--- src/rtl/sqrt_iterative_hs.sv ---
// sqrt_iterative_hs: handshaked digit-recurrence square root for U1.(WL-1) operands.
// Optional round-to-nearest on the final edge when SQRT_ROUND_NEAREST_EN is defined.
module sqrt_iterative_hs #(
    parameter int WL  = 24,
    parameter int BPC = 1
) (
    input  logic          CLK,
    input  logic          nRST,
    input  logic          CE,
    input  logic [WL-1:0] din,
    input  logic          in_valid,
    output logic          in_ready,
    output logic [WL-1:0] dout,
    output logic          out_valid,
    input  logic          out_ready
);
    localparam int ITER = WL / BPC;
    localparam int CW = $clog2(ITER);
    localparam logic [CW-1:0] CMAX = CW'(ITER - 1);

    typedef enum logic [1:0] {IDLE, BUSY, DONE} state_t;

    state_t state, nxt;
    logic [2*WL-1:0] rad, rad_t;
    logic [WL+1:0] rem;
    logic [WL+3:0] rem_t, trial;
    logic [WL-1:0] q, q_t, root_fin;
    logic [CW-1:0] cnt;
    logic load, step;

    // state register
    always_ff @(posedge CLK or negedge nRST) begin
        if (!nRST) state <= IDLE;
        else state <= nxt;
    end

    // next state and handshake flags; CE low holds the current state
    always_comb begin
        nxt = state == IDLE ? (CE && in_valid ? BUSY : IDLE) :
              state == BUSY ? (CE && cnt == '0 ? DONE : BUSY) :
                              (CE && out_ready ? IDLE : DONE);
        in_ready = state == IDLE;
        out_valid = state == DONE;
        load = CE && state == IDLE && in_valid;
        step = CE && state == BUSY;
    end

    // BPC radix-2 recurrence steps: bring down two radicand bits, try (2q+1)
    always_comb begin
        rem_t = {2'b00, rem};
        q_t = q;
        rad_t = rad;
        trial = '0;
        for (int i = 0; i < BPC; i++) begin
            rem_t = {rem_t[WL+1:0], rad_t[2*WL-1 -: 2]};
            rad_t = rad_t << 2;
            trial = {2'b00, q_t, 2'b01};
            if (rem_t >= trial) begin
                rem_t = rem_t - trial;
                q_t = {q_t[WL-2:0], 1'b1};
            end else begin
                q_t = {q_t[WL-2:0], 1'b0};
            end
        end
`ifdef SQRT_ROUND_NEAREST_EN
        root_fin = rem_t > {4'b0000, q_t} ? (&q_t ? q_t : q_t + 1'b1) : q_t;
`else
        root_fin = q_t;
`endif
    end

    // datapath: capture operand, iterate, register the final root
    always_ff @(posedge CLK or negedge nRST) begin
        if (!nRST) begin
            rad  <= '0;
            rem  <= '0;
            q    <= '0;
            cnt  <= '0;
            dout <= '0;
        end else if (load) begin
            rad <= {1'b0, din, {(WL-1){1'b0}}};
            rem <= '0;
            q   <= '0;
            cnt <= CMAX;
        end else if (step) begin
            rad <= rad_t;
            rem <= rem_t[WL+1:0];
            q   <= q_t;
            cnt <= cnt - 1'b1;
            if (cnt == '0) dout <= root_fin;
        end
    end
endmodule
--- config.mk ---
export PLATFORM = ihp-sg13g2
export DESIGN_NAME = sqrt_iterative_hs
export DESIGN_NICKNAME = d
export VERILOG_FILES = /design/src/rtl/sqrt_iterative_hs.sv
export SDC_FILE = /design/constraint.sdc
export NUM_CORES = 1
export LEC_CHECK = 0
export BUFFER_PORTS_ARGS = -buffer_cell sg13g2_buf_4
export CORE_ASPECT_RATIO = 1.5
export CORE_UTILIZATION = 42
export CTS_CLUSTER_DIAMETER = 60
export CTS_CLUSTER_SIZE = 6
export DETAILED_ROUTE_END_ITERATION = 12
export GPL_TIMING_DRIVEN = 0
export HOLD_SLACK_MARGIN = 0.12
export MAX_ROUTING_LAYER = Metal4
export PLACE_DENSITY = 0.63
export SYNTH_ARGS = -nofsm -noshare
export SYNTH_HDL_FRONTEND = slang
export SYNTH_SLANG_ARGS = --single-unit
--- constraint.sdc ---
create_clock -name CLK -period 3 [get_ports CLK]
set_input_delay 0.45 -clock CLK [delete_from_list [all_inputs] [get_ports CLK]]
set_output_delay 0.45 -clock CLK [all_outputs]
set_load 0.05 [all_outputs]
==> results.cfg, run 1 <==
[run_status]
violations = fanout limit
status = complete, but fails checks

[worst_setup_path]
worstSetupEndpointType = flip-flop
start_kind = flip-flop
path_buf_inv = 5
path_class = reg -> reg
crit_slowest_cell = or3_1
crit_chain = buf_4, buf_1, xnor2_1, and4_1, a221oi_1, or3_1, nor3_1, nand2_2, a21o_2, a221oi_1, buf_4, buf_16, buf_1, nor2_2, o21ai_1
slowest_delay_ns = 0.22
cp.required_ns = 3.16
crit_family = simple AND/OR/NAND/NOR gates
cp_max_fo = 8
critPathArrivalTime_ns = 2.66

[finish]
final_cell_mix = dfrbpq_1 (106), buf_1 (103), o21ai_1 (75)
n_antenna_cell = 0
final_common_cell = dfrbpq_1
fillers = 1596
drive_gt1_share_pct = 12.8
area_growth_pct = 17.0
post-route-util_pct = 50.4
fin_nets = 939

[pwr]
p_leak_nw = 932
power_density_mw_per_mm2 = 550
peakVddDrop_mv = 11.0

[placement]
port_buffers = 54
post-dp-hpwl_um = 21600
gp_congestion = 0.653

[synth]
synth_nets = 806
avgSynthCellArea_um2 = 15.1
ys_ff_latch = 106
yosysWarnings = 1
synth_ff_type = dfrbpq_1
synthesis.area_mm2 = 0.0118
synth.distinct_cells = 39
synthCells = 777
seq_area_frac_synth_pct = 44.1

[drt]
drcViolationCount = 0
routed_wl_um = 27600
antenna_left = 0
dr_total_vias = 6277
first_pass_iters = 5
initialDrtViolationCount = 437
wl_per_cell_um = 30.2
viasPerCell = 6.87

[clock_tree]
htree_levels = 4
clockRootBuffer = buf_8
cts_setup_buffers = 0
cts_buffer_depth = 2
cts_num_sinks = 106
cts.clk_slew.worst_paths_ns = 0.03
cts_tree = built
ctsHoldBuffers = 0
cts_resized = 0
numCtsBuffers = 17
clk_latency_ns = 0.30

[floorplan]
rows = 53
die_h_um = 240
dieWidth_um = 172
die-area_mm2 = 0.0412
io_pins = 55
num_tap_cells = 0
core-area_mm2 = 0.0273
initial_core_util_pct = 43.1

[sta]
hold_viol = 0
drv_fanout = 1
max_slew_margin_pct = 85.4
rsz0062_at_grt = false
drv_slew = 0
tightestPinTransition_ns = 0.365
min_period_ns = 2.50
finClkSkew_ns = 0.00872
setup_viol = 0
clock.fmax_mhz = 400
period_share_pct = 83.3
tns_ns = 0

[run]
maxCapViolCount = 0

[global_routing]
grt_usage_pct = 12.5
grt_max_degree = 17
grt_pass1_vias = 6282
antenna_found_initial = 0
grt.overflow.total = 0
grt_pass1_wl_um = 42600

[hold_path]
hp-class = reg -> reg
worst paths after layout:
path                          start  endpoint  slack, ns  cells after the start
setup / recovery            rem[17]   dout[0]       0.50                     15
hold / removal             state[1]  state[0]       0.30                      1
setup reg to reg            rem[17]   dout[0]       0.50                     15
hold reg to reg            state[1]  state[0]       0.30                      1
max in group asynchronous      nRST   rad[35]       1.82                      5
min in group asynchronous      nRST     q[18]       0.70                      3
cells in the mapped netlist (12+ instances only):
master / n / share of area [%]
a21oi_1: 50 / 3.9
a221oi_1: 12 / 1.5
a22oi_1: 44 / 4.1
and2_1: 42 / 3.2
buf_1: 43 / 2.7
dfrbpq_1: 106 / 44
inv_1: 48 / 2.2
mux2_1: 26 / 4.0
nand2_1: 59 / 3.6
nand2b_1: 27 / 2.1
nand3_1: 55 / 4.2
nand4_1: 14 / 1.3
nor2_1: 34 / 2.1
nor2b_1: 17 / 1.3
nor3_1: 24 / 1.9
o21ai_1: 75 / 5.8
xnor2_1: 14 / 1.7
routing by layer:
| layer | track usage [%] | wire (um) |
|---|---|---|
| Metal2 | 23.8 | 14500 |
| Metal3 | 12.4 | 10600 |
| Metal4 | 1.33 | 2500 |
| Metal5 | - | 0 |
cell type report:
type	instances	area, um2	share of cell area (%)
repair buffers	114	1220	8.86
clock inverters	6	32.7	0.237
plain buffers	70	749	5.44
multi-input cells	553	5560	40.4
inverters	48	261	1.90
clock buffers	17	749	5.44
flip-flops and latches	106	5190	37.7
registers in the layout, indices dropped and copies added (netlist names):
| name | cells |
|---|---|
| q | 24 |
| dout | 24 |
| rem | 26 |
| state | 2 |
| rad | 25 |
| cnt | 5 |
cells by family (layout without fill, tap and decap cells):
family / after synthesis / after routing / share of synthesized area [%]
xor+xnor: 18 / 18 / 2.22
compound gates: 191 / 191 / 16.3
mux: 26 / 26 / 4.01
flops: 106 / 106 / 44.1
buf+inv: 118 / 255 / 8.59
simple gates: 318 / 318 / 24.7
stage by stage:
step,instances,worst slack [ns],power [W],area [um2],hold WS (ns)
final,914,0.500,0.00758,13800,0.297
after global routing,914,0.287,0.00800,13800,0.285
after CTS,914,0.503,0.00757,13800,0.289
after detailed placement,891,0.547,0.00630,13000,0.285
after global placement,831,0.841,0.00603,12600,0.275
after floorplan,777,1.23,0.00529,11800,0.262
where the power goes:
group / switching (W) / total (W) / internal (W)
sequential: 0.000228 / 0.00290 / 0.00267
combinational: 0.00206 / 0.00345 / 0.00139
clock: 0.000425 / 0.00123 / 0.000805
total: 0.00271 / 0.00758 / 0.00486
(Power assumes the default switching activity.)
==> inputs of run 2 (changes only) <==
- PLACE_DENSITY: 0.63 -> 0.66
- clock period: 3 -> 2.1 ns (I/O delays scaled with it)
==> run 2 against run 1 <==
Net effect: core utilization is 2.0 points higher; non-clock buffer count is 44 higher; fmax is 19% higher; global-route usage is 0.90 points lower; flip-flop and latch count stayed put; register-to-register slack worse by 0.50 ns; cell count is 4.8% higher; combinational power is 58% higher; die area stayed put; critical path depth is 1 higher; final area is 4.0% higher; the run ends with fanout limit, setup timing unresolved; worst hold slack worse by 0.14 ns.
==> results.cfg, run 2 (synthesized netlist as in run 1, its figures left out) <==
[hold_path]
min_from = din[9]
whs_path_depth = 3
hp-class = in -> reg
min_to = rad[32]

[global_routing]
grt_pass1_vias = 5984
grt_max_degree = 17
grt.overflow.total = 0
grt_pass1_wl_um = 39900
antenna_found_initial = 0
grt_usage_pct = 11.6

[clock_tree]
cts_num_sinks = 106
cts_tree = built
clk_latency_ns = 0.31
cts.clk_slew.worst_paths_ns = 0.03
clockRootBuffer = buf_8
htree_levels = 4
cts_buffer_depth = 2
numCtsBuffers = 17

[drt]
routed_wl_um = 25700
wl_per_cell_um = 26.9
drcViolationCount = 0
antenna_left = 0
dr_wl_metal3_um = 9950
dr_wl_metal4_um = 1780
dr_total_vias = 6086
viasPerCell = 6.35
wl_metal2_um = 14000
highest_layer = Metal4
initialDrtViolationCount = 392
first_pass_iters = 4

[worst_setup_path]
path_class = reg -> reg
cp_max_fo = 8
worstSetupEndpointType = flip-flop
reg2reg_slack_ns = -0.003
start_kind = flip-flop
rr_startpoint = q[10]
critPathArrivalTime_ns = 2.28
cp.required_ns = 2.27
reg2reg_to = rem[1]
ff2ff_path_depth = 16

[pwr]
peakVddDrop_mv = 14.1
p_leak_nw = 897
power_density_mw_per_mm2 = 793

[finish]
top_regs = rem (26), rad (25)
fin_nets = 983
finalNonFillerCells = 958
final_common_cell = buf_1
largest_reg_flops = 26
n_antenna_cell = 0
top_register = rem
area_growth_pct = 21.7
fillers = 1591
drive_gt1_share_pct = 15.2
post-route-util_pct = 52.4
final_cell_mix = buf_1 (133), dfrbpq_1 (99), o21ai_1 (75)
design_area_mm2 = 0.0143

[run_status]
violations = fanout limit, setup timing
status = complete, but fails checks

[sta]
finClkSkew_ns = 0.0271
rsz0062_at_grt = true
drv_fanout = 1
period_share_pct = 100
hold_viol = 0
tightestPinTransition_ns = 0.301
clock.fmax_mhz = 475
drv_slew = 0
fin_ws_ns = -0.00330
min_period_ns = 2.10
setup_viol = 1
max_slew_margin_pct = 88.0

[floorplan]
die_h_um = 240
io_pins = 55
core-area_mm2 = 0.0273
num_tap_cells = 0
die-area_mm2 = 0.0412
rows = 53
initial_core_util_pct = 43.1
dieWidth_um = 172

[placement]
gp_congestion = 0.615
dp.cells = 890
post-dp-hpwl_um = 19400
port_buffers = 54
place_ws_ns = -0.294
placed_area_mm2 = 0.0130

[run]
maxCapViolCount = 0
run 2: cell count changes in the layout (fill, tap and decap cells not counted), sizes merged:
cell	delta
dlygate4sd3	+2
buf	+42
run 2: worst max path at each step:
stage / cells past startpoint / from / slack (ns) / end
global placement: 13 / q[0] / -0.11 / rem[12]
finish: 16 / q[10] / -0.003 / rem[1]
CTS: 15 / rad[46] / 0.001 / rem[21]
floorplan: 13 / q[0] / 0.33 / rem[22]
detailed placement: 14 / rem[12] / -0.29 / q[0]
global route: 16 / q[10] / -0.20 / rem[22]
run 2: cell type report:
cell class                      instances  area [um2]  share of cell area, %
Clock inverter                          6        32.7                  0.228
Sequential cell                       106        5210                   36.3
Buffer                                 68         729                   5.09
Clock buffer                           17         749                   5.23
Timing Repair Buffer                  160        1740                   12.2
Multi-Input combinational cell        553        5590                   39.1
Inverter                               48         267                   1.86
run 2: repair_timing:
action / CTS / global route
hold buffers: 0 / 2
pin swaps: 8 / 32
resized for setup: 22 / 24
setup buffers: 10 / 35
endpoints found under the setup margin: 27 / 28
endpoints found under the hold margin: 0 / 2
run 2: metrics by stage:
| stage | total power, W | hold slack (ns) | setup TNS, ns |
|---|---|---|---|
| after floorplan | 0.00756 | 0.262 | 0 |
| after global placement | 0.00867 | 0.276 | -1.85 |
| after detailed placement | 0.00888 | 0.282 | -5.29 |
| after CTS | 0.0109 | 0.146 | 0 |
| after global routing | 0.0120 | 0.0786 | -3.01 |
| final | 0.0114 | 0.159 | -0.00330 |
run 2: routing by layer:
metal   vias up  track usage [%]
Metal5        -                -
Metal4        0            0.489
Metal3      202             11.8
Metal2     2748             22.4
Metal1     3136                -
run 2: where the power goes:
part / switching (W) / internal (W)
combinational: 0.00297 / 0.00248
clock: 0.000608 / 0.00115
sequential: 0.000320 / 0.00383
run 2: critical path: stages, from the launching register on:
cell and delay (ns):
dfrbpq_2 0.18, buf_8 0.08, nor2b_2 0.09, nor4_2 0.10, nand4_1 0.14, buf_2 0.13
or4_1 0.23, nand4_1 0.10, buf_8 0.10, nand2_2 0.10, a21o_2 0.16, a221oi_1 0.10
buf_4 0.16, buf_1 0.10, buf_8 0.09, o21ai_1 0.06, nand4_1 0.06
